Note: the PDK is modified. The flow below ran on ASAP7 with modified .lib files, in which the cells' delays, pin capacitances and power were randomly rescaled. The results are therefore not those of the original ASAP7. The other PDK files (.lef, .gds, wire RC) are unchanged.

`src/rtl/ssd_pkg.sv`:
```
// Shared types and constants for the seven-segment scan driver: FSM encoding,
// display geometry and the active-low hex glyph table.
package ssd_pkg;

    localparam int NUM_DIGITS = 4;
    localparam int VAL_W      = 9;
    localparam int BCD_W      = 12;

    typedef enum logic [1:0] {
        S_IDLE,
        S_CONV,
        S_COMMIT
    } state_t;

    // Segment order {g,f,e,d,c,b,a}, a 0 lights the segment.
    localparam logic [6:0] SEG_BLANK = 7'b1111111;

    function automatic logic [6:0] hex_to_seg(input logic [3:0] nib);
        case (nib)
            4'h0:    return 7'b1000000;
            4'h1:    return 7'b1111001;
            4'h2:    return 7'b0100100;
            4'h3:    return 7'b0110000;
            4'h4:    return 7'b0011001;
            4'h5:    return 7'b0010010;
            4'h6:    return 7'b0000010;
            4'h7:    return 7'b1111000;
            4'h8:    return 7'b0000000;
            4'h9:    return 7'b0010000;
            4'hA:    return 7'b0001000;
            4'hB:    return 7'b0000011;
            4'hC:    return 7'b1000110;
            4'hD:    return 7'b0100001;
            4'hE:    return 7'b0000110;
            default: return 7'b0001110;
        endcase
    endfunction

endpackage

```
`src/rtl/ssd_scan_driver_bin2bcd_seq.sv`:
```
// Sequential double-dabble converter: one add-3/shift iteration per clock,
// VAL_W iterations per conversion, restarted by start.
module bin2bcd_seq
    import ssd_pkg::*;
(
    input  logic             clk,
    input  logic             rst,
    input  logic             start,
    input  logic [VAL_W-1:0] bin,
    output logic             done,
    output logic [BCD_W-1:0] bcd
);

    logic [VAL_W-1:0] shreg;
    logic [3:0]       iter;
    logic             busy;
    logic [BCD_W-1:0] adj;

    // NOTE: every bit gets a default before the conditional updates, so no latch is inferred.
    always_comb begin
        adj = bcd;
        for (int n = 0; n < BCD_W / 4; n++) begin
            if (bcd[n*4 +: 4] >= 4'd5) begin
                adj[n*4 +: 4] = bcd[n*4 +: 4] + 4'd3;
            end
        end
    end

    // High during the final iteration; bcd holds the full result from the next cycle on.
    assign done = busy && (iter == 4'(VAL_W - 1));

    // NOTE: sequential state uses non-blocking assignments so all registers update together.
    always_ff @(posedge clk or posedge rst) begin
        if (rst) begin
            shreg <= '0;
            iter  <= '0;
            busy  <= 1'b0;
            bcd   <= '0;
        end else if (start) begin
            shreg <= bin;
            iter  <= '0;
            busy  <= 1'b1;
            bcd   <= '0;
        end else if (busy) begin
            bcd   <= {adj[BCD_W-2:0], shreg[VAL_W-1]};
            shreg <= shreg << 1;
            iter  <= iter + 4'd1;
            if (done) begin
                busy <= 1'b0;
            end
        end
    end

endmodule

```
`src/rtl/ssd_scan_driver.sv`:
```
// 4-digit common-anode scan driver: samples {carry,sum}, formats it as hex or
// decimal with leading-zero blanking, and time-multiplexes the digits.
module ssd_scan_driver
    import ssd_pkg::*;
#(
    parameter int REFRESH_DIV = 100000
) (
    input  logic             clk,
    input  logic             rst,
    input  logic [VAL_W-1:0] value,
    input  logic             dec_mode,
    output logic [6:0]       seg,
    output logic             dp,
    output logic [3:0]       an
);

    localparam int PW = (REFRESH_DIV > 1) ? $clog2(REFRESH_DIV) : 1;

    state_t                     state;
    logic [VAL_W-1:0]           samp_val;
    logic                       samp_dec;
    logic                       pending;
    logic [NUM_DIGITS-1:0][3:0] digits;
    logic [PW-1:0]              presc;
    logic [1:0]                 idx;
    logic                       changed;
    logic                       conv_start;
    logic                       conv_done;
    logic [BCD_W-1:0]           bcd;
    logic [NUM_DIGITS-1:0]      blank;
    logic                       upper_zero;

    assign changed    = pending || (value != samp_val) || (dec_mode != samp_dec);
    assign conv_start = (state == S_IDLE) && changed && dec_mode;
    assign dp         = 1'b1;

    // The converter loads the live input in the same cycle the sample register does.
    bin2bcd_seq u_bin2bcd (
        .clk   (clk),
        .rst   (rst),
        .start (conv_start),
        .bin   (value),
        .done  (conv_done),
        .bcd   (bcd)
    );

    always_ff @(posedge clk or posedge rst) begin
        if (rst) begin
            state    <= S_IDLE;
            samp_val <= '0;
            samp_dec <= 1'b0;
            pending  <= 1'b1;
            digits   <= '0;
        end else begin
            case (state)
                S_IDLE: begin
                    if (changed) begin
                        samp_val <= value;
                        samp_dec <= dec_mode;
                        pending  <= 1'b0;
                        state    <= dec_mode ? S_CONV : S_COMMIT;
                    end
                end
                S_CONV: begin
                    if (conv_done) begin
                        state <= S_COMMIT;
                    end
                end
                S_COMMIT: begin
                    // All four digits swap in one edge so a scan never sees a half-updated value.
                    digits <= samp_dec ? {4'd0, bcd}
                                       : {4'd0, 3'd0, samp_val[8], samp_val[7:4], samp_val[3:0]};
                    state  <= S_IDLE;
                end
                default: state <= S_IDLE;
            endcase
        end
    end

    // A digit is blank when it and every digit to its left are zero; digit 0 always shows.
    always_comb begin
        blank      = '0;
        upper_zero = 1'b1;
        for (int k = NUM_DIGITS - 1; k >= 1; k--) begin
            upper_zero = upper_zero && (digits[k] == 4'd0);
            blank[k]   = upper_zero;
        end
    end

    always_ff @(posedge clk or posedge rst) begin
        if (rst) begin
            presc <= '0;
            idx   <= '0;
            an    <= 4'b1111;
            seg   <= SEG_BLANK;
        end else begin
            if (presc == PW'(REFRESH_DIV - 1)) begin
                presc <= '0;
                idx   <= idx + 2'd1;
            end else begin
                presc <= presc + PW'(1);
            end
            an  <= ~(4'b0001 << idx);
            seg <= blank[idx] ? SEG_BLANK : hex_to_seg(digits[idx]);
        end
    end

endmodule

```
`config.mk`:
```
export PLATFORM = asap7
export DESIGN_NAME = ssd_scan_driver
export DESIGN_NICKNAME = d
export VERILOG_FILES = /design/src/rtl/ssd_pkg.sv /design/src/rtl/ssd_scan_driver_bin2bcd_seq.sv /design/src/rtl/ssd_scan_driver.sv
export SDC_FILE = /design/constraint.sdc
export NUM_CORES = 1
export LEC_CHECK = 0
export BC_NLDM_LIB_FILES = /design/modified/asap7sc7p5t_AO_RVT_FF_nldm_211120.lib /design/modified/asap7sc7p5t_INVBUF_RVT_FF_nldm_220122.lib /design/modified/asap7sc7p5t_OA_RVT_FF_nldm_211120.lib /design/modified/asap7sc7p5t_SIMPLE_RVT_FF_nldm_211120.lib /design/modified/asap7sc7p5t_SEQ_RVT_FF_nldm_220123.lib
export BUFFER_PORTS_ARGS = -buffer_cell BUFx2_ASAP7_75t_R
export CELL_PAD_IN_SITES_DETAIL_PLACEMENT = 1
export CELL_PAD_IN_SITES_GLOBAL_PLACEMENT = 1
export CORE_ASPECT_RATIO = 1.25
export CORE_MARGIN = 1
export CORE_UTILIZATION = 45
export CORNER = BC
export DETAILED_ROUTE_END_ITERATION = 16
export GPL_TIMING_DRIVEN = 0
export PLACE_DENSITY_LB_ADDON = 0.1
export SLEW_MARGIN = 15
export SYNTH_ARGS = -nofsm -noshare
export SYNTH_HDL_FRONTEND = slang
export SYNTH_HIERARCHICAL = 1
export SYNTH_MINIMUM_KEEP_SIZE = 0
export SYNTH_SLANG_ARGS = --single-unit
```
`constraint.sdc`:
```
# times in ps, capacitances in fF
create_clock -name clk -period 411 [get_ports clk]
set_input_delay 20.55 -clock clk [delete_from_list [all_inputs] [get_ports clk]]
set_output_delay 20.55 -clock clk [all_outputs]
set_load 5 [all_outputs]
```
`asap7_excerpts/config.mk`:
```
# Excerpt of asap7/config.mk
# The design's config.mk overrides what is set with ?=.
export DONT_USE_CELLS          = *x1p*_ASAP7* *xp*_ASAP7*
export DONT_USE_CELLS          += SDF* ICG*
export IO_PLACER_H             ?= M4
export IO_PLACER_V             ?= M5
export PLACE_DENSITY ?= 0.60
export MIN_ROUTING_LAYER       ?= M2
export MIN_CLK_ROUTING_LAYER   ?= M4
export MAX_ROUTING_LAYER       ?= M7
```
`asap7_excerpts/tech.lef`:
```
# Excerpt of asap7/lef/asap7_tech_1x_201209.lef
LAYER M1
  TYPE ROUTING ;
  DIRECTION VERTICAL ;
  PITCH 0.036 ;
  WIDTH 0.018 ;
END M1
LAYER M2
  TYPE ROUTING ;
  DIRECTION HORIZONTAL ;
  WIDTH 0.018 ;
  PITCH 0.045 0.036 ;
END M2
LAYER M3
  TYPE ROUTING ;
  DIRECTION VERTICAL ;
  PITCH 0.036 ;
  WIDTH 0.018 ;
END M3
LAYER M4
  TYPE ROUTING ;
  DIRECTION HORIZONTAL ;
  PITCH 0.048 ;
  WIDTH 0.024 ;
END M4
LAYER M5
  TYPE ROUTING ;
  DIRECTION VERTICAL ;
  PITCH 0.048 ;
  WIDTH 0.024 ;
END M5
LAYER M6
  TYPE ROUTING ;
  DIRECTION HORIZONTAL ;
  PITCH 0.064 ;
  WIDTH 0.032 ;
END M6
LAYER M7
  TYPE ROUTING ;
  DIRECTION VERTICAL ;
  PITCH 0.064 ;
  WIDTH 0.032 ;
  TYPE ROUTING ;
  DIRECTION VERTICAL ;
END M7
# Excerpt of asap7/lef/asap7sc7p5t_28_R_1x_220121a.lef
SITE asap7sc7p5t
  CLASS CORE ;
  SIZE 0.054 BY 0.270 ;
END asap7sc7p5t
```
`asap7_excerpts/setRC.tcl`:
```
# Excerpt of asap7/setRC.tcl
# kohm/um and fF/um, for estimates until the routed wires are extracted.
set_layer_rc -layer M2 -resistance 4.62311E-02 -capacitance 1.84542E-01
set_layer_rc -layer M3 -resistance 3.63251E-02 -capacitance 1.53955E-01
set_layer_rc -layer M4 -resistance 2.03083E-02 -capacitance 1.89434E-01
set_layer_rc -layer M5 -resistance 1.93005E-02 -capacitance 1.71593E-01
set_layer_rc -layer M6 -resistance 1.18619E-02 -capacitance 1.76146E-01
set_layer_rc -layer M7 -resistance 1.25311E-02 -capacitance 1.47030E-01
set_wire_rc -signal -resistance 3.23151E-02 -capacitance 1.73323E-01
set_wire_rc -clock -resistance 5.13971E-02 -capacitance 1.44549E-01
```
`asap7_excerpts/modified/cells.lib`:
```
/* modified .lib: these are not the original PDK's values */
/* Excerpt of the modified library that the flow read. It holds, for a selection of cell families,
   the type with the most total area after synthesis of run 1. Some cells of the worst setup path
   after layout of run 1 are included. Some of that path's arcs have their delay table, with only
   the index points near the path's slews and loads. The other tables are samples, cut to their
   first index points. Units and nominal conditions, the same in each file, are given once.
   Everything else is left out. */
/* /design/modified/asap7sc7p5t_AO_RVT_FF_nldm_211120.lib (modified) */
library (asap7sc7p5t_AO_RVT_FF_nldm_211120) {
  delay_model : table_lookup;
  capacitive_load_unit (1,ff);
  leakage_power_unit : "1pW";
  time_unit : "1ps";
  voltage_unit : "1V";
  input_threshold_pct_fall : 50;
  input_threshold_pct_rise : 50;
  nom_voltage : 0.77;
  output_threshold_pct_fall : 50;
  output_threshold_pct_rise : 50;
  slew_lower_threshold_pct_fall : 10;
  slew_lower_threshold_pct_rise : 10;
  slew_upper_threshold_pct_fall : 90;
  slew_upper_threshold_pct_rise : 90;
  lu_table_template (delay_template_7x7_x1) {
    variable_1 : input_net_transition;
    variable_2 : total_output_net_capacitance;
  }
  power_lut_template (power_template_7x7_x1) {
    variable_1 : input_transition_time;
    variable_2 : total_output_net_capacitance;
  }
  cell (AO21x1_ASAP7_75t_R) {
    area : 0.08748;
    leakage_power () {
      value : 68.8927;
    }
    pin (Y) {
      direction : output;
      function : "(A1 * A2) + (B)";
      timing () {
        related_pin : "A1";
        timing_sense : positive_unate;
        timing_type : combinational;
        cell_rise (delay_template_7x7_x1) {
          index_1 ("5, 10");
          index_2 ("0.72, 1.44");
          values ( \
            "14.6435, 17.345", \
            "15.6862, 18.392" \
          );
        }
      }
      internal_power () {
        related_pin : "B";
        when : "(!A1 * !A2)";
        rise_power (power_template_7x7_x1) {
          index_1 ("5, 10");
          index_2 ("0.72, 1.44, 2.88");
          values ( \
            "0.0959135, 0.100426, 0.104339", \
            "0.0913081, 0.0950211, 0.0990713" \
          );
        }
      }
    }
    pin (A1) {
      direction : input;
      capacitance : 0.80601;
      rise_capacitance : 0.80601;
      fall_capacitance : 0.795076;
    }
    pin (A2) {
      direction : input;
      capacitance : 0.824425;
      rise_capacitance : 0.824425;
      fall_capacitance : 0.824201;
    }
    pin (B) {
      direction : input;
      capacitance : 0.824802;
      rise_capacitance : 0.814863;
      fall_capacitance : 0.824802;
    }
  }
}
/* /design/modified/asap7sc7p5t_INVBUF_RVT_FF_nldm_220122.lib (modified) */
library (asap7sc7p5t_INVBUF_RVT_FF_nldm_211120) {
  lu_table_template (delay_template_7x7_x1) {
    variable_1 : input_net_transition;
    variable_2 : total_output_net_capacitance;
  }
  cell (BUFx2_ASAP7_75t_R) {
    area : 0.0729;
    leakage_power () {
      value : 116.551;
    }
    pin (Y) {
      direction : output;
      function : "A";
      timing () {
        related_pin : "A";
        timing_sense : positive_unate;
        timing_type : combinational;
        cell_rise (delay_template_7x7_x1) {
          index_1 ("20, 40, 80");
          index_2 ("5.76, 11.52");
          values ( \
            "24.1982, 32.1884", \
            "28.1094, 36.1759", \
            "33.2733, 41.28" \
          );
        }
      }
    }
    pin (A) {
      direction : input;
      capacitance : 0.68091;
      rise_capacitance : 0.68091;
      fall_capacitance : 0.680513;
    }
  }
  cell (INVx1_ASAP7_75t_R) {
    area : 0.04374;
    leakage_power () {
      value : 37.1825;
    }
    pin (Y) {
      direction : output;
      function : "!A";
      timing () {
        related_pin : "A";
        timing_sense : negative_unate;
        timing_type : combinational;
        cell_fall (delay_template_7x7_x1) {
          index_1 ("20, 40");
          index_2 ("1.44, 2.88, 5.76");
          values ( \
            "13.9195, 19.6717, 29.1114", \
            "17.8329, 25.6112, 37.3324" \
          );
        }
      }
    }
    pin (A) {
      direction : input;
      capacitance : 0.875156;
      rise_capacitance : 0.875108;
      fall_capacitance : 0.875156;
    }
  }
}
/* /design/modified/asap7sc7p5t_OA_RVT_FF_nldm_211120.lib (modified) */
library (asap7sc7p5t_OA_RVT_FF_nldm_211120) {
  lu_table_template (delay_template_7x7_x1) {
    variable_1 : input_net_transition;
    variable_2 : total_output_net_capacitance;
  }
  cell (OA21x2_ASAP7_75t_R) {
    area : 0.10206;
    leakage_power () {
      value : 84.059;
    }
    pin (Y) {
      direction : output;
      function : "(A1 * B) + (A2 * B)";
      timing () {
        related_pin : "A1";
        timing_sense : positive_unate;
        timing_type : combinational;
        cell_rise (delay_template_7x7_x1) {
          index_1 ("5, 10");
          index_2 ("1.44, 2.88, 5.76");
          values ( \
            "14.5177, 16.8666, 20.8902", \
            "15.8742, 18.2237, 22.2441" \
          );
        }
      }
    }
    pin (A1) {
      direction : input;
      capacitance : 0.927536;
      rise_capacitance : 0.91518;
      fall_capacitance : 0.927536;
    }
    pin (A2) {
      direction : input;
      capacitance : 0.972735;
      rise_capacitance : 0.972735;
      fall_capacitance : 0.972632;
    }
    pin (B) {
      direction : input;
      capacitance : 0.954481;
      rise_capacitance : 0.954481;
      fall_capacitance : 0.943878;
    }
  }
}
/* /design/modified/asap7sc7p5t_SIMPLE_RVT_FF_nldm_211120.lib (modified) */
library (asap7sc7p5t_SIMPLE_RVT_FF_nldm_250407) {
  lu_table_template (delay_template_7x7) {
    variable_1 : input_net_transition;
    variable_2 : total_output_net_capacitance;
  }
  power_lut_template (power_template_7x7) {
    variable_1 : input_transition_time;
    variable_2 : total_output_net_capacitance;
  }
  cell (AND2x2_ASAP7_75t_R) {
    area : 0.08748;
    cell_leakage_power : 63.9726;
    leakage_power () {
      value : 63.9726;
    }
    pin (Y) {
      direction : output;
      function : "(A * B)";
    }
    pin (A) {
      direction : input;
      capacitance : 0.735185;
      rise_capacitance : 0.735185;
      fall_capacitance : 0.720507;
    }
    pin (B) {
      direction : input;
      capacitance : 0.750114;
      rise_capacitance : 0.748981;
      fall_capacitance : 0.750114;
    }
  }
  cell (AND4x1_ASAP7_75t_R) {
    area : 0.10206;
    pin (Y) {
      direction : output;
      function : "(A * B * C * D)";
      timing () {
        related_pin : "D";
        timing_sense : positive_unate;
        timing_type : combinational;
        cell_rise (delay_template_7x7) {
          index_1 ("5, 10, 20");
          index_2 ("1.44, 2.88");
          values ( \
            "25.1606, 30.148", \
            "25.7727, 30.7537", \
            "26.8436, 31.8208" \
          );
        }
      }
    }
    pin (A) {
      direction : input;
      capacitance : 0.854867;
      rise_capacitance : 0.853304;
      fall_capacitance : 0.854867;
    }
    pin (B) {
      direction : input;
      capacitance : 0.798017;
      rise_capacitance : 0.798017;
      fall_capacitance : 0.784311;
    }
    pin (C) {
      direction : input;
      capacitance : 0.795744;
      rise_capacitance : 0.795744;
      fall_capacitance : 0.780822;
    }
    pin (D) {
      direction : input;
      capacitance : 0.819073;
      rise_capacitance : 0.819073;
      fall_capacitance : 0.803202;
    }
  }
  cell (MAJx2_ASAP7_75t_R) {
    area : 0.13122;
    cell_leakage_power : 148.269;
    leakage_power () {
      value : 148.269;
    }
    pin (Y) {
      direction : output;
      function : "(A * B) + (A * C) + (B * C)";
      timing () {
        related_pin : "A";
        timing_sense : positive_unate;
        timing_type : combinational;
        cell_rise (delay_template_7x7) {
          index_1 ("5, 10");
          index_2 ("1.44, 2.88, 5.76");
          values ( \
            "19.0902, 22.0437, 27.0963", \
            "20.7494, 23.6983, 28.7386" \
          );
        }
      }
    }
    pin (A) {
      direction : input;
      capacitance : 0.732699;
      rise_capacitance : 0.732699;
      fall_capacitance : 0.732359;
    }
    pin (B) {
      direction : input;
      capacitance : 1.38828;
      rise_capacitance : 1.37601;
      fall_capacitance : 1.38828;
    }
    pin (C) {
      direction : input;
      capacitance : 1.19554;
      rise_capacitance : 1.19271;
      fall_capacitance : 1.19554;
    }
  }
  cell (NAND2x1_ASAP7_75t_R) {
    area : 0.08748;
    cell_leakage_power : 73.753;
    leakage_power () {
      value : 73.753;
    }
    pin (Y) {
      direction : output;
      function : "(!A) + (!B)";
      timing () {
        related_pin : "A";
        timing_sense : negative_unate;
        timing_type : combinational;
        cell_rise (delay_template_7x7) {
          index_1 ("5, 10");
          index_2 ("0.72, 1.44");
          values ( \
            "6.20395, 7.80576", \
            "7.51518, 9.12656" \
          );
        }
      }
      internal_power () {
        related_pin : "B";
        rise_power (power_template_7x7) {
          index_1 ("5, 10, 20");
          index_2 ("0.72, 1.44");
          values ( \
            "0.290071, 0.317141", \
            "0.264562, 0.288048", \
            "0.255544, 0.269594" \
          );
        }
      }
    }
    pin (A) {
      direction : input;
      capacitance : 1.28399;
      rise_capacitance : 1.28399;
      fall_capacitance : 1.24392;
    }
    pin (B) {
      direction : input;
      capacitance : 1.28585;
      rise_capacitance : 1.28394;
      fall_capacitance : 1.28585;
    }
  }
  cell (NOR2x1_ASAP7_75t_R) {
    area : 0.08748;
    cell_leakage_power : 46.7904;
    leakage_power () {
      value : 46.7904;
    }
    pin (Y) {
      direction : output;
      function : "(!A * !B)";
      timing () {
        related_pin : "A";
        timing_sense : negative_unate;
        timing_type : combinational;
        cell_rise (delay_template_7x7) {
          index_1 ("5, 10");
          index_2 ("0.72, 1.44, 2.88");
          values ( \
            "6.93307, 8.86336, 12.6387", \
            "8.1784, 10.1703, 13.9646" \
          );
        }
      }
    }
    pin (A) {
      direction : input;
      capacitance : 1.1766;
      rise_capacitance : 1.13697;
      fall_capacitance : 1.1766;
    }
    pin (B) {
      direction : input;
      capacitance : 1.19253;
      rise_capacitance : 1.19253;
      fall_capacitance : 1.19041;
    }
  }
  cell (OR3x1_ASAP7_75t_R) {
    area : 0.08748;
    cell_leakage_power : 81.5435;
    leakage_power () {
      value : 81.5435;
    }
    pin (Y) {
      direction : output;
      function : "(A) + (B) + (C)";
      timing () {
        related_pin : "B";
        timing_sense : positive_unate;
        timing_type : combinational;
        cell_rise (delay_template_7x7) {
          index_1 ("10, 20, 40");
          index_2 ("0.72, 1.44, 2.88, 5.76");
          values ( \
            "15.3967, 18.0836, 23.1307, 32.9688", \
            "18.1718, 20.9096, 26.0024, 35.8614", \
            "21.7306, 24.4603, 29.5607, 39.4726" \
          );
        }
      }
    }
    pin (A) {
      direction : input;
      capacitance : 0.843267;
      rise_capacitance : 0.843267;
      fall_capacitance : 0.841682;
    }
    pin (B) {
      direction : input;
      capacitance : 0.791011;
      rise_capacitance : 0.775883;
      fall_capacitance : 0.791011;
    }
    pin (C) {
      direction : input;
      capacitance : 0.833686;
      rise_capacitance : 0.81678;
      fall_capacitance : 0.833686;
    }
  }
  cell (TIEHIx1_ASAP7_75t_R) {
    area : 0.04374;
    cell_leakage_power : 0.648635;
    leakage_power () {
      value : 0.648635;
    }
    pin (H) {
      direction : output;
      function : "1";
    }
  }
  cell (XOR2x2_ASAP7_75t_R) {
    area : 0.16038;
    cell_leakage_power : 137.216;
    leakage_power () {
      value : 137.216;
    }
    pin (Y) {
      direction : output;
      function : "(A * !B) + (!A * B)";
      timing () {
        related_pin : "B";
        timing_sense : non_unate;
        timing_type : combinational;
        cell_rise (delay_template_7x7) {
          index_1 ("40, 80");
          index_2 ("1.44, 2.88");
          values ( \
            "46.5492, 50.2578", \
            "55.7167, 59.4303" \
          );
        }
      }
    }
    pin (A) {
      direction : input;
      capacitance : 1.31449;
      rise_capacitance : 1.21271;
      fall_capacitance : 1.31449;
    }
    pin (B) {
      direction : input;
      capacitance : 1.4279;
      rise_capacitance : 1.4279;
      fall_capacitance : 1.41926;
    }
  }
}
/* /design/modified/asap7sc7p5t_SEQ_RVT_FF_nldm_220123.lib (modified) */
library (asap7sc7p5t_SEQ_RVT_FF_nldm_220123) {
  lu_table_template (delay_template_7x7) {
    variable_1 : input_net_transition;
    variable_2 : total_output_net_capacitance;
  }
  power_lut_template (passive_power_template_7x1) {
    variable_1 : input_transition_time;
  }
  cell (DFFASRHQNx1_ASAP7_75t_R) {
    area : 0.37908;
    leakage_power () {
      value : 135.376;
    }
    pin (QN) {
      direction : output;
      function : "IQN";
      timing () {
        related_pin : "CLK";
        timing_sense : non_unate;
        timing_type : rising_edge;
        cell_rise (delay_template_7x7) {
          index_1 ("20, 40");
          index_2 ("1.44, 2.88, 5.76");
          values ( \
            "49.1801, 55.5952, 66.2421", \
            "53.4995, 59.9163, 70.5625" \
          );
        }
      }
    }
    pin (CLK) {
      direction : input;
      capacitance : 0.749696;
      rise_capacitance : 0.749696;
      fall_capacitance : 0.749407;
      internal_power () {
        when : "(!D * !RESETN * !SETN * !QN)";
        rise_power (passive_power_template_7x1) {
          index_1 ("5, 10, 20");
          values ( \
            "0.270945, 0.267025, 0.263227" \
          );
        }
      }
    }
    pin (D) {
      direction : input;
      capacitance : 0.928909;
      rise_capacitance : 0.928909;
      fall_capacitance : 0.924561;
    }
    pin (RESETN) {
      direction : input;
      capacitance : 1.19633;
      rise_capacitance : 1.19633;
      fall_capacitance : 1.19245;
    }
    pin (SETN) {
      direction : input;
      capacitance : 1.73505;
      rise_capacitance : 1.73154;
      fall_capacitance : 1.73505;
    }
    ff (IQN,IQNN) {
      clear : "!SETN";
      clocked_on : "CLK";
      next_state : "!D";
      preset : "!RESETN";
    }
  }
}
```
Results with the modified .lib:
Use of the excerpt's cells after synthesis of run 1
- instances and area (cell ; count ; area (µm²)):
    DFFASRHQNx1 ; 81 ; 30.705
    NAND2x1 ; 44 ; 3.849
    AO21x1 ; 42 ; 3.674
    INVx1 ; 56 ; 2.449
    OA21x2 ; 24 ; 2.449
    XOR2x2 ; 15 ; 2.406
    AND2x2 ; 27 ; 2.362
    AND4x1 ; 17 ; 1.735
    OR3x1 ; 17 ; 1.487
    BUFx2 ; 17 ; 1.239
    NOR2x1 ; 9 ; 0.787
    MAJx2 ; 1 ; 0.131
    TIEHIx1 ; 2 ; 0.087
    other types (26) ; 90 ; 11.431
    total ; 442 ; 64.794

Worst setup path after layout of run 1, arc by arc
With extracted wires. A load is pins plus wire; the timer also models wire resistance, so a delay can differ from the table's value at that load.
- path kind: register to register
- clock arrival at the launching flip-flop: 52.1 ps
- arc by arc (cell ; timing arc ; edges ; input wire delay (ps) ; input transition (ps) ; fanout ; output load (fF) ; arc delay (ps) ; arrival at the output (ps)):
    DFFASRHQNx1 ; CLK to QN ; rise to rise ; 0.0 ; 23.5 ; 3 ; 4.77 ; 63.0 ; 115.2
    XOR2x2 ; B to Y ; rise to rise ; 0.5 ; 44.1 ; 1 ; 1.15 ; 46.7 ; 162.4
    AND5x1 ; C to Y ; rise to rise ; 0.2 ; 12.2 ; 1 ; 1.11 ; 31.3 ; 193.8
    AND4x1 ; D to Y ; rise to rise ; 0.1 ; 14.9 ; 2 ; 2.12 ; 28.5 ; 222.4
    OR3x1 ; B to Y ; rise to rise ; 0.3 ; 19.6 ; 2 ; 2.56 ; 24.6 ; 247.3
    INVx1 ; A to Y ; rise to fall ; 0.4 ; 23.5 ; 5 ; 4.91 ; 27.4 ; 275.2
    INVx1 ; A to Y ; fall to rise ; 0.3 ; 40.4 ; 5 ; 4.25 ; 35.2 ; 310.7
    BUFx2 ; A to Y ; rise to rise ; 0.6 ; 47.9 ; 10 ; 8.83 ; 33.0 ; 344.3
    BUFx2 ; A to Y ; rise to rise ; 1.2 ; 32.1 ; 10 ; 10.23 ; 32.0 ; 377.5
    AND3x1 ; A to Y ; rise to rise ; 1.8 ; 36.9 ; 1 ; 1.17 ; 25.1 ; 404.4
- data arrival time: 404.5 ps
- required time: 449.2 ps
- path slack: 44.7 ps

Results with the modified .lib:
==> summary.md, run 1 <==
| Metric | Value |
|---|---|
| Worst path arrival time | 405 ps |
| Pin count of the biggest net entering global routing | 27 |
| Maximum clock frequency | 2730 MHz |
| Port bufs | 22 |
| CP max stage delay | 63 ps |
| Drt initial violations | 115 |
| Cell with the most instances after synthesis | DFFASRHQNx1 |
| Async set or reset register ratio after synthesis | 100% |
| Global-route wire length before repair | 2110 um |
| Vias per inst | 6.60 |
| Crit path max-delay family | buffers and inverters |
| Die X | 12.7 um |
| Power Dens Cells | 18200 nW/um^2 |
| Full die area | 196 um^2 |
| Share of layout cells above drive strength 1 | 32.3% |
| Post-CTS setup buffers | 0 |
| Ys flop type | DFFASRHQNx1 |
| GPL Wtd Cong | 0.530 |
| Final Hold Fails | 0 |
| Slew of the pin with the lowest slew margin | 165 ps |
| Total Routing Usage GR | 8.26% |
| Cell variety after synth | 39 |
| DP HPWL | 966 um |
| Bufs on Longest Clock Path | 2 |
| Die height | 15.4 um |
| #FFs+latches synth | 81 |
| Highest routed layer | M5 |
| Startpoint types | register |
| Bufs and invs on worst path | 4 |
| Mapped Cells | 442 |
| M4 wire length | 70 um |
| Remaining DRCs | 0 |
| Rows | 49 |
| Final WL | 1300 um |
| M3 WL | 699 um |
| Layout area overhead | 18.1% |
| Pre-antenna DRT Iters | 3 |
| Setup CP Type | reg -> reg |
| Fill count | 999 |
| Final setup violating endpoints | 0 |
| Gr ovfl total | 0 |
| Max Cap Viol | 0 |
| Routed WL per cell | 1.91 um |
| Clock share of power | 15.2% |
| Sequential fraction of the synthesis area | 47.4% |
| Cell Int Power | 706 uW |
| Most frequent cells after synthesis | 81 x DFFASRHQNx1, 56 x INVx1, 44 x NAND2x1 |
| Switching power | 689 uW |
| Worst VDD drop | 5640 uV |
| Switch share | 49.4% |
| IO Pins | 24 |
| Sequential Area | 30.7 um^2 |
| Share of the synthesized area in the top cell type | 47.4% |
| Worst-path fanout max | 10 |
| Static Leak | 0.0338 uW |
| Core region area | 141 um^2 |
| CP max-delay cell | DFFASRHQNx1 |
| Clock sinks | 81 |
| Vias in the first global route | 4418 |
| Area leader, netlist | DFFASRHQNx1 |
| Initial Util | 45.8% |
| Setup TNS Final | 0 ps |
| Clock Tree Root | BUFx4 |
| Minimum clock period | 366 ps |
| Post-CTS Resized | 0 |
| Routed Antenna Nets | 0 |
| Seq pwr share | 30.9% |
| Period utilization | 89.1% |
| Outcome | finished clean |
| Pwr Total | 1400 uW |
| Worst Skew | 4.47 ps |
| Vias | 4488 |
| Cell Area, Synth | 64.8 um^2 |
| Critical path endpoint category | register |
| Worst-path clk slew | 24 ps |
| Fin util | 54.1% |
| Yosys synthesis warning count | 33 |
| Crit path cell chain | XOR2x2 > AND5x1 > AND4x1 > OR3x1 > INVx1 > INVx1 > BUFx2 > BUFx2 > AND3x1 |
| RSZ-0062 raised after global routing | false |
| Synth Area per Inst | 0.147 um^2 |
| TritonCTS clock tree | done |
| Worst-Skew Late Latency | 53 ps |
| Ranking of synthesized cells by area | DFFASRHQNx1 47%, NAND2x1 5.9%, AO21x1 5.7% |
| M2 wire length | 491 um |
| HP Class | in -> async |
| Nets | 590 |
| CTS H-Tree Depth | 3 |
| Slew Limit Fails | 0 |
| Num CTS Buffers | 9 |
| Rel. slew slack | 48.5% |
| Area of the multi-input gates | 29.9 um^2 |
| CP required | 449 ps |
| # diodes | 0 |
| Combinational power share | 53.9% |
## layer usage
metal | track usage (%) | vias to the layer above
M7 | 0 | -
M6 | 0 | 0
M5 | 2.87 | 0
M4 | 1.27 | 29
M3 | 17.6 | 192
M2 | 18.3 | 2574
M1 | - | 1693
## final timing paths
path                                               from  slack, ps  cells past startpoint                            end
worst max-delay path            samp_val[8]$_DFFE_PP0P_         45                      9  u_bin2bcd/iter[1]$_DFFE_PP0P_
min in group clk                               dec_mode         11                      4           state[1]$_DFFE_PP0P_
worst max register to register  samp_val[8]$_DFFE_PP0P_         45                      9  u_bin2bcd/iter[1]$_DFFE_PP0P_
worst min-delay path                                rst          9                      4             presc[0]$_DFF_PP0_
worst min register to register      presc[16]$_DFF_PP0_         45                      1            presc[16]$_DFF_PP0_
max in group asynchronous                           rst        301                      6            pending$_DFFE_PP1P_
## flip-flops by register name, indices dropped and copies added, names as in the netlist
name	cells
samp_dec	1
samp_val	9
idx	2
an	4
u_bin2bcd/bcd	12
state	2
presc	17
pending	1
digits	12
u_bin2bcd/iter	4
u_bin2bcd/busy	1
seg	7
u_bin2bcd/shreg	9
## cell usage in the layout (no fill, tap or decap), types with 4 or more instances in the layout
cell type / instances
AND2x2: 27
OR2x2: 5
AND3x1: 10
DFFASRHQNx1: 81
NOR2x1: 9
OA21x2: 24
INVx1: 54
BUFx2: 60
AO211x2: 4
OA211x2: 15
AO21x1: 42
XNOR2x2: 6
NAND2x1: 44
BUFx4: 9
TIEHIx1: 82
OR4x1: 4
BUFx6f: 4
AND4x1: 17
AO221x1: 6
AO32x1: 4
XOR2x2: 15
OR3x1: 17
OAI21x1: 8
INVx3: 5
AOI211x1: 5
## cell type report
| cell class | count | area share (%) |
|---|---|---|
| Tap cell | 98 | 3.73 |
| Clock buffer | 12 | 1.77 |
| Clock inverter | 3 | 0.286 |
| Buffer | 20 | 2.04 |
| Tie cell | 82 | 4.69 |
| Multi-Input combinational cell | 281 | 39.0 |
| Inverter | 58 | 3.43 |
| Timing Repair Buffer | 45 | 4.93 |
| Sequential cell | 81 | 40.1 |
## worst min-delay path, stage by stage
cell	delay (ps)
BUFx2	11
BUFx2	15
BUFx2	17
INVx3	26
## what timing repair did
| item | in CTS | in global routing |
|---|---|---|
| hold buffers | 21 | 0 |
| hold endpoints to repair | 24 | 0 |
| endpoints found under the setup margin | 0 | 0 |
## power groups by stage
stage,Sequential [uW],Combinational [uW],Clock (uW)
CTS,431,751,215
global placement,438,731,0
finish,431,753,212
floorplan,427,660,0
global route,438,785,222
detailed placement,438,743,0
## cell families after synthesis
group	after synthesis	share of synthesized area, %
DFF	81	47.4
and+or+nand+nor	143	20.3
AOI/OAI and AO/OA	115	20.1
buffers and inverters	78	6.39
xor gates and xnor gates	22	5.47
other	2	0.135
adders and majority gates	1	0.203
## metrics by stage
stage / cells / hold slack (ps) / setup slack [ps] / area, um^2
floorplan: 522 / 23.8 / 63.9 / 68.3
global placement: 642 / 41.4 / -11.7 / 72.8
detailed placement: 644 / 40.8 / 55.5 / 73.4
CTS: 680 / 7.53 / 50.8 / 76.5
global route: 680 / 7.23 / 38.2 / 76.5
finish: 680 / 8.95 / 44.7 / 76.5
No activity file was read; power rests on OpenSTA's default activity.
==> run 2: changes to the inputs <==
CORE_UTILIZATION = 50   (was 45)
Results with the modified .lib:
==> summary.md, run 2 (synthesis gave the netlist of run 1 again) <==
| Metric | Value |
|---|---|
| Minimum clock period | 363 ps (-3.08 ps) |
| Final instance area | 76.6 um^2 (about the same) |
| Fill count | 925 (-7.4%) |
| Power Dens Cells | 18400 nW/um^2 (+0.68%) |
| Clock share of power | 16.1% (+0.9 points) |
| Area of the multi-input gates | 29.9 um^2 (unchanged) |
| Clock sinks | 81 (unchanged) |
| Critical path endpoint category | register |
| WHS | 8.00 ps (-0.951 ps) |
| Placed cell areas | 73.3 um^2 (-0.24%) |
| Combinational power share | 53.2% (-0.7 points) |
| GPL Wtd Cong | 0.550 (+3.8%) |
| Worst Skew | 4.22 ps (-0.253 ps) |
| Share of layout cells above drive strength 1 | 32.3% (unchanged) |
| Outcome | finished clean |
| CTS H-Tree Depth | 3 (unchanged) |
| Routed Antenna Nets | 0 (unchanged) |
| Drt initial violations | 123 (+7.0%) |
| Setup TNS Final | 0 ps (unchanged) |
| Slew of the pin with the lowest slew margin | 167 ps (+1.97 ps) |
| # diodes | 0 (unchanged) |
| Worst-path clk slew | 24 ps (about the same) |
| Global-route wire length before repair | 2070 um (-1.8%) |
| Layout area overhead | 18.2% (about the same) |
| Vias | 4423 (-1.4%) |
| Period utilization | 88.4% (-0.75 points) |
| Post-CTS setup buffers | 0 (unchanged) |
| Final WL | 1270 um (-2.5%) |
| Largest regs | presc x17, digits x12, u_bin2bcd/bcd x12 |
| Port bufs | 22 (unchanged) |
| Register with the most flip-flops | presc |
| Final Hold Fails | 0 (unchanged) |
| Worst VDD drop | 6400 uV (+14%) |
| Max reg flops | 17 (unchanged) |
| Gr ovfl total | 0 (unchanged) |
| Sequential Area | 30.7 um^2 (unchanged) |
| Most common cell after layout, fill and taps aside | TIEHIx1 |
| Maximum clock frequency | 2750 MHz (+0.85%) |
| Worst path arrival time | 402 ps (-3 ps) |
| Die X | 12.2 um (-4.3%) |
| Seq pwr share | 30.7% (-0.2 points) |
| Remaining DRCs | 0 (unchanged) |
| Switch share | 48.6% (-0.75 points) |
| Vias in the first global route | 4269 (-3.4%) |
| Cell Int Power | 722 uW (+2.2%) |
| Fin util | 60.7% (+6.6 points) |
| DP HPWL | 964 um (-0.18%) |
| Bufs on Longest Clock Path | 2 (unchanged) |
| Total Routing Usage GR | 8.98% (+0.73 points) |
| Full die area | 179 um^2 (-8.6%) |
| Slew Limit Fails | 0 (unchanged) |
| Startpoint types | register |
| Clock Tree Root | BUFx4 |
| IO Pins | 24 (unchanged) |
| Num CTS Buffers | 9 (unchanged) |
| Pre-antenna DRT Iters | 4 (+1) |
| Routed WL per cell | 1.88 um (-1.6%) |
| Core region area | 126 um^2 (-11%) |
| Initial Util | 51.4% (+5.6 points) |
| Setup CP Type | reg -> reg |
| RSZ-0062 raised after global routing | false |
| Max Cap Viol | 0 (unchanged) |
| Pwr Total | 1410 uW (+0.72%) |
| Die height | 14.7 um (-4.5%) |
| Worst-path fanout max | 10 (unchanged) |
| Commonest non-fill, non-tap cells in the layout | 82 x TIEHIx1, 81 x DFFASRHQNx1, 60 x BUFx2, 54 x INVx1, 44 x NAND2x1 |
| Static Leak | 0.0341 uW (+0.91%) |
| Final setup violating endpoints | 0 (unchanged) |
| Rel. slew slack | 47.9% (-0.62 points) |
| Worst-Skew Late Latency | 53 ps (about the same) |
| Pin count of the biggest net entering global routing | 27 (unchanged) |
| TritonCTS clock tree | done |
| CP required | 450 ps (about the same) |
| Nets | 590 (unchanged) |
| Rows | 46 (-6.1%) |
| Vias per inst | 6.56 (-0.57%) |
| HP Class | in -> async |
| Switching power | 684 uW (-0.81%) |
run 2: metal layers:
layer  GRT usage, %  up-vias  wire length, um
M4             1.66       26               85
M6                0        0                0
M2             19.9     2508              467
M3             19.8      197              689
M5             2.12        0               24
M1                -     1692                -
M7                0        -                0
run 2: power groups by stage:
stage               combinational (uW)  clock, uW  sequential, uW
floorplan                          660          0             427
finish                             748        226             431
CTS                                748        229             432
detailed placement                 741          0             439
global placement                   729          0             437
global route                       782        237             438
run 2: area by class of cell:
class	count	share of cell area [%]
repair buffers	45	4.93
tie cells	82	4.68
plain buffers	20	2.04
clock buffers	13	2.13
well taps	92	3.50
flip-flops and latches	81	40.1
multi-input cells	281	39.0
clock inverters	2	0.190
inverters	58	3.43
run 2: critical path, cell delays in order, from the launching register on:
cell         delay (ps)
DFFASRHQNx1          64
XOR2x2               46
AND5x1               30
AND4x1               27
OR3x1                24
INVx1                28
INVx1                34
BUFx2                32
BUFx2                33
AND3x1               25
run 2: through the flow:
stage,cells,setup slack [ps]
after floorplan,522,63.9
after CTS,674,49.1
final,674,47.8
after detailed placement,638,53.8
after global routing,674,35.4
after global placement,636,-7.17
run 2: path summary, 6_finish.rpt:
path	startpoint	endpoint	slack, ps	depth (start not counted)
max reg2reg	samp_val[8]$_DFFE_PP0P_	u_bin2bcd/iter[1]$_DFFE_PP0P_	48	9
max	samp_val[8]$_DFFE_PP0P_	u_bin2bcd/iter[1]$_DFFE_PP0P_	48	9
min in group clk	value[6]	samp_val[6]$_DFFE_PP0P_	10	4
min	rst	presc[13]$_DFF_PP0_	8	4
max in group asynchronous	rst	pending$_DFFE_PP1P_	304	6
min reg2reg	presc[16]$_DFF_PP0_	presc[16]$_DFF_PP0_	46	1
run 2: repair_timing:
action                                  CTS  global route
hold buffers                             21             0
hold endpoints to repair                 25             0
endpoints found under the setup margin    0             0
resized for setup                         0             0
==> run 3: changes to the inputs <==
CELL_PAD_IN_SITES_DETAIL_PLACEMENT = not set   (was 1)
CELL_PAD_IN_SITES_GLOBAL_PLACEMENT = not set   (was 1)
CORE_UTILIZATION = 61   (was 50)
PLACE_DENSITY = 0.81   (was not set)
PLACE_DENSITY_LB_ADDON = not set   (was 0.1)
Results with the modified .lib:
==> summary.md, run 3 (synthesis gave the netlist of run 1 again) <==
| Metric | Value |
|---|---|
| Routed WL per cell | 1.70 um (-9.3%) |
| Final setup violating endpoints | 0 (unchanged) |
| Most common cell after layout, fill and taps aside | TIEHIx1 |
| M2 wire length | 390 um (-16%) |
| Pin count of the biggest net entering global routing | 27 (unchanged) |
| Max Cap Viol | 0 (unchanged) |
| Drt initial violations | 163 (+33%) |
| WHS | 5.81 ps (-2.19 ps) |
| Total Routing Usage GR | 9.67% (+0.69 points) |
| Worst VDD drop | 7940 uV (+24%) |
| M4 wire length | 104 um (+22%) |
| Power Dens Cells | 18600 nW/um^2 (+1.4%) |
| Vias | 4459 (+0.81%) |
| Minimum clock period | 362 ps (-1.52 ps) |
| Static Leak | 0.0347 uW (+1.7%) |
| Commonest non-fill, non-tap cells in the layout | 82 x TIEHIx1, 81 x DFFASRHQNx1, 60 x BUFx2, 54 x INVx1, 44 x NAND2x1 |
| CP required | 449 ps (about the same) |
| Global-route wire length before repair | 1890 um (-8.7%) |
| Vias in the first global route | 4134 (-3.2%) |
| GPL Wtd Cong | 0.555 (+0.91%) |
| Layout area overhead | 18.4% |
| GR Util M3 | 20.6% (+0.73 points) |
| Worst path arrival time | 400 ps (-2 ps) |
| Register with the most flip-flops | presc |
| # diodes | 0 (unchanged) |
| CTS H-Tree Depth | 3 (unchanged) |
| IO Pins | 24 (unchanged) |
| Die X | 11.2 um (-7.9%) |
| CP max-delay cell | DFFASRHQNx1 |
| TritonCTS clock tree | done |
| Initial Util | 62.2% (+11 points) |
| Pwr Total | 1430 uW (+1.5%) |
| Switch share | 47.4% (-1.2 points) |
| Rel. slew slack | 51.1% (+3.2 points) |
| Post-CTS Resized | 0 (unchanged) |
| Worst-Skew Late Latency | 53 ps (about the same) |
| Full die area | 152 um^2 (-15%) |
| GR Layer Usage M4 | 1.67% (+0.0057 points) |
| Largest regs | presc x17, digits x12, u_bin2bcd/bcd x12 |
| Clock sinks | 81 (unchanged) |
| Vias per inst | 6.71 (+2.2%) |
| Bufs on Longest Clock Path | 2 (unchanged) |
| Gr ovfl total | 0 (unchanged) |
| Final WL | 1130 um (-11%) |
| Switching power | 676 uW (-1.1%) |
| Fill count | 522 (-44%) |
| Final Hold Fails | 0 (unchanged) |
| Startpoint types | register |
| Post-CTS setup buffers | 0 (unchanged) |
| Slew Limit Fails | 0 (unchanged) |
| Gr busiest metal | M2 |
| Share of layout cells above drive strength 1 | 32.2% (-0.12 points) |
| Remaining DRCs | 0 (unchanged) |
| Seq pwr share | 30.2% (-0.5 points) |
| Worst Skew | 4.61 ps (+0.395 ps) |
| RSZ-0062 raised after global routing | false |
| Die height | 13.5 um (-8.2%) |
| Num CTS Buffers | 9 (unchanged) |
| Combinational power share | 52.2% (-1.0 points) |
| Rows | 42 (-8.7%) |
| Clock share of power | 17.6% (+1.5 points) |
| Clock Tree Root | BUFx4 |
| Core region area | 104 um^2 (-17%) |
| Port bufs | 22 (unchanged) |
| Outcome | finished clean |
| M3 WL | 603 um (-12%) |
| Crit path cell chain | XOR2x2 > AND5x1 > AND4x1 > OR3x1 > INVx1 > INVx1 > BUFx2 > BUFx2 > AND3x1 |
| Pre-antenna DRT Iters | 4 (unchanged) |
| Worst-path clk slew | 23 ps (about the same) |
| Critical path endpoint category | register |
| Nets | 590 (unchanged) |
| Routed Antenna Nets | 0 (unchanged) |
| Maximum clock frequency | 2760 MHz (+0.42%) |
| Period utilization | 88.0% (-0.37 points) |
| Global routing usage on M2 | 21.4% (+1.5 points) |
| Slew of the pin with the lowest slew margin | 157 ps (-10.1 ps) |
| Worst-path fanout max | 10 (unchanged) |
| Cell Int Power | 750 uW (+4.0%) |
| HP Class | in -> async |
| CP max stage delay | 62 ps (-2 ps) |
| Max reg flops | 17 (unchanged) |
| DP HPWL | 840 um (-13%) |
| Setup CP Type | reg -> reg |
[run 3: cell types whose count changed in the layout (fill, tap and decap cells not counted), sizes merged]
cell / delta
BUF: +1
INV: -2
[run 3: critical path: cells and delay by family (launching register included)]
family                    cells  cell delay [ps]
DFF                           1               62
buffers and inverters         4              127
xor gates and xnor gates      1               46
and+or+nand+nor               4              107
[run 3: power by group through the flow]
stage / clock network (uW) / logic, uW / registers (uW)
2_1_floorplan: 0 / 660 / 427
4_1_cts: 253 / 741 / 430
3_3_place_gp: 0 / 724 / 437
6_report: 251 / 745 / 431
5_1_grt: 261 / 775 / 437
3_5_place_dp: 0 / 734 / 437
[run 3: cell type report]
| type | instances | area (um^2) | share of cell area [%] |
|---|---|---|---|
| Inverter | 58 | 2.62 | 3.42 |
| Buffer | 20 | 1.56 | 2.03 |
| Sequential cell | 81 | 30.7 | 40.0 |
| Timing Repair Buffer | 45 | 3.78 | 4.92 |
| Tie cell | 82 | 3.59 | 4.68 |
| Tap cell | 84 | 2.45 | 3.19 |
| Multi-Input combinational cell | 281 | 29.9 | 38.9 |
| Clock buffer | 14 | 2.13 | 2.78 |
[run 3: stage by stage]
| step | instance area, um^2 | TNS [ps] | setup slack [ps] | util (%) | std cells |
|---|---|---|---|---|---|
| final | 76.7 | 0 | 49.3 | 73.7 | 665 |
| after global routing | 76.7 | 0 | 42.8 | 73.7 | 665 |
| after CTS | 76.6 | 0 | 53.6 | 73.6 | 664 |
| after detailed placement | 73.0 | 0 | 58.7 | 70.2 | 630 |
| after global placement | 72.3 | -8.73 | -2.74 | 69.5 | 628 |
| after floorplan | 68.3 | 0 | 63.9 | - | 522 |
[run 3: path summary, 6_finish.rpt]
check / cells past startpoint / slack, ps / endpoint / startpoint
min: 4 / 6 / presc[13]$_DFF_PP0_ / rst
max: 9 / 49 / u_bin2bcd/iter[2]$_DFFE_PP0P_ / samp_val[8]$_DFFE_PP0P_
min in group clk: 4 / 8 / samp_val[6]$_DFFE_PP0P_ / value[6]
max in group asynchronous: 5 / 335 / an[2]$_DFF_PP1_ / rst
min reg2reg: 1 / 46 / presc[16]$_DFF_PP0_ / presc[16]$_DFF_PP0_
max reg2reg: 9 / 49 / u_bin2bcd/iter[2]$_DFFE_PP0P_ / samp_val[8]$_DFFE_PP0P_
[run 3: routing by layer]
metal / vias up / part of all wire [%]
M1: 1691 / -
M2: 2442 / 34
M3: 292 / 53
M4: 34 / 9.2
M5: 0 / 3.0
M6: 0 / 0
M7: - / 0
[run 3: what timing repair did]
item	in CTS	in global routing
endpoints found under the setup margin	0	0
hold endpoints to repair	20	1
hold buffers	20	1
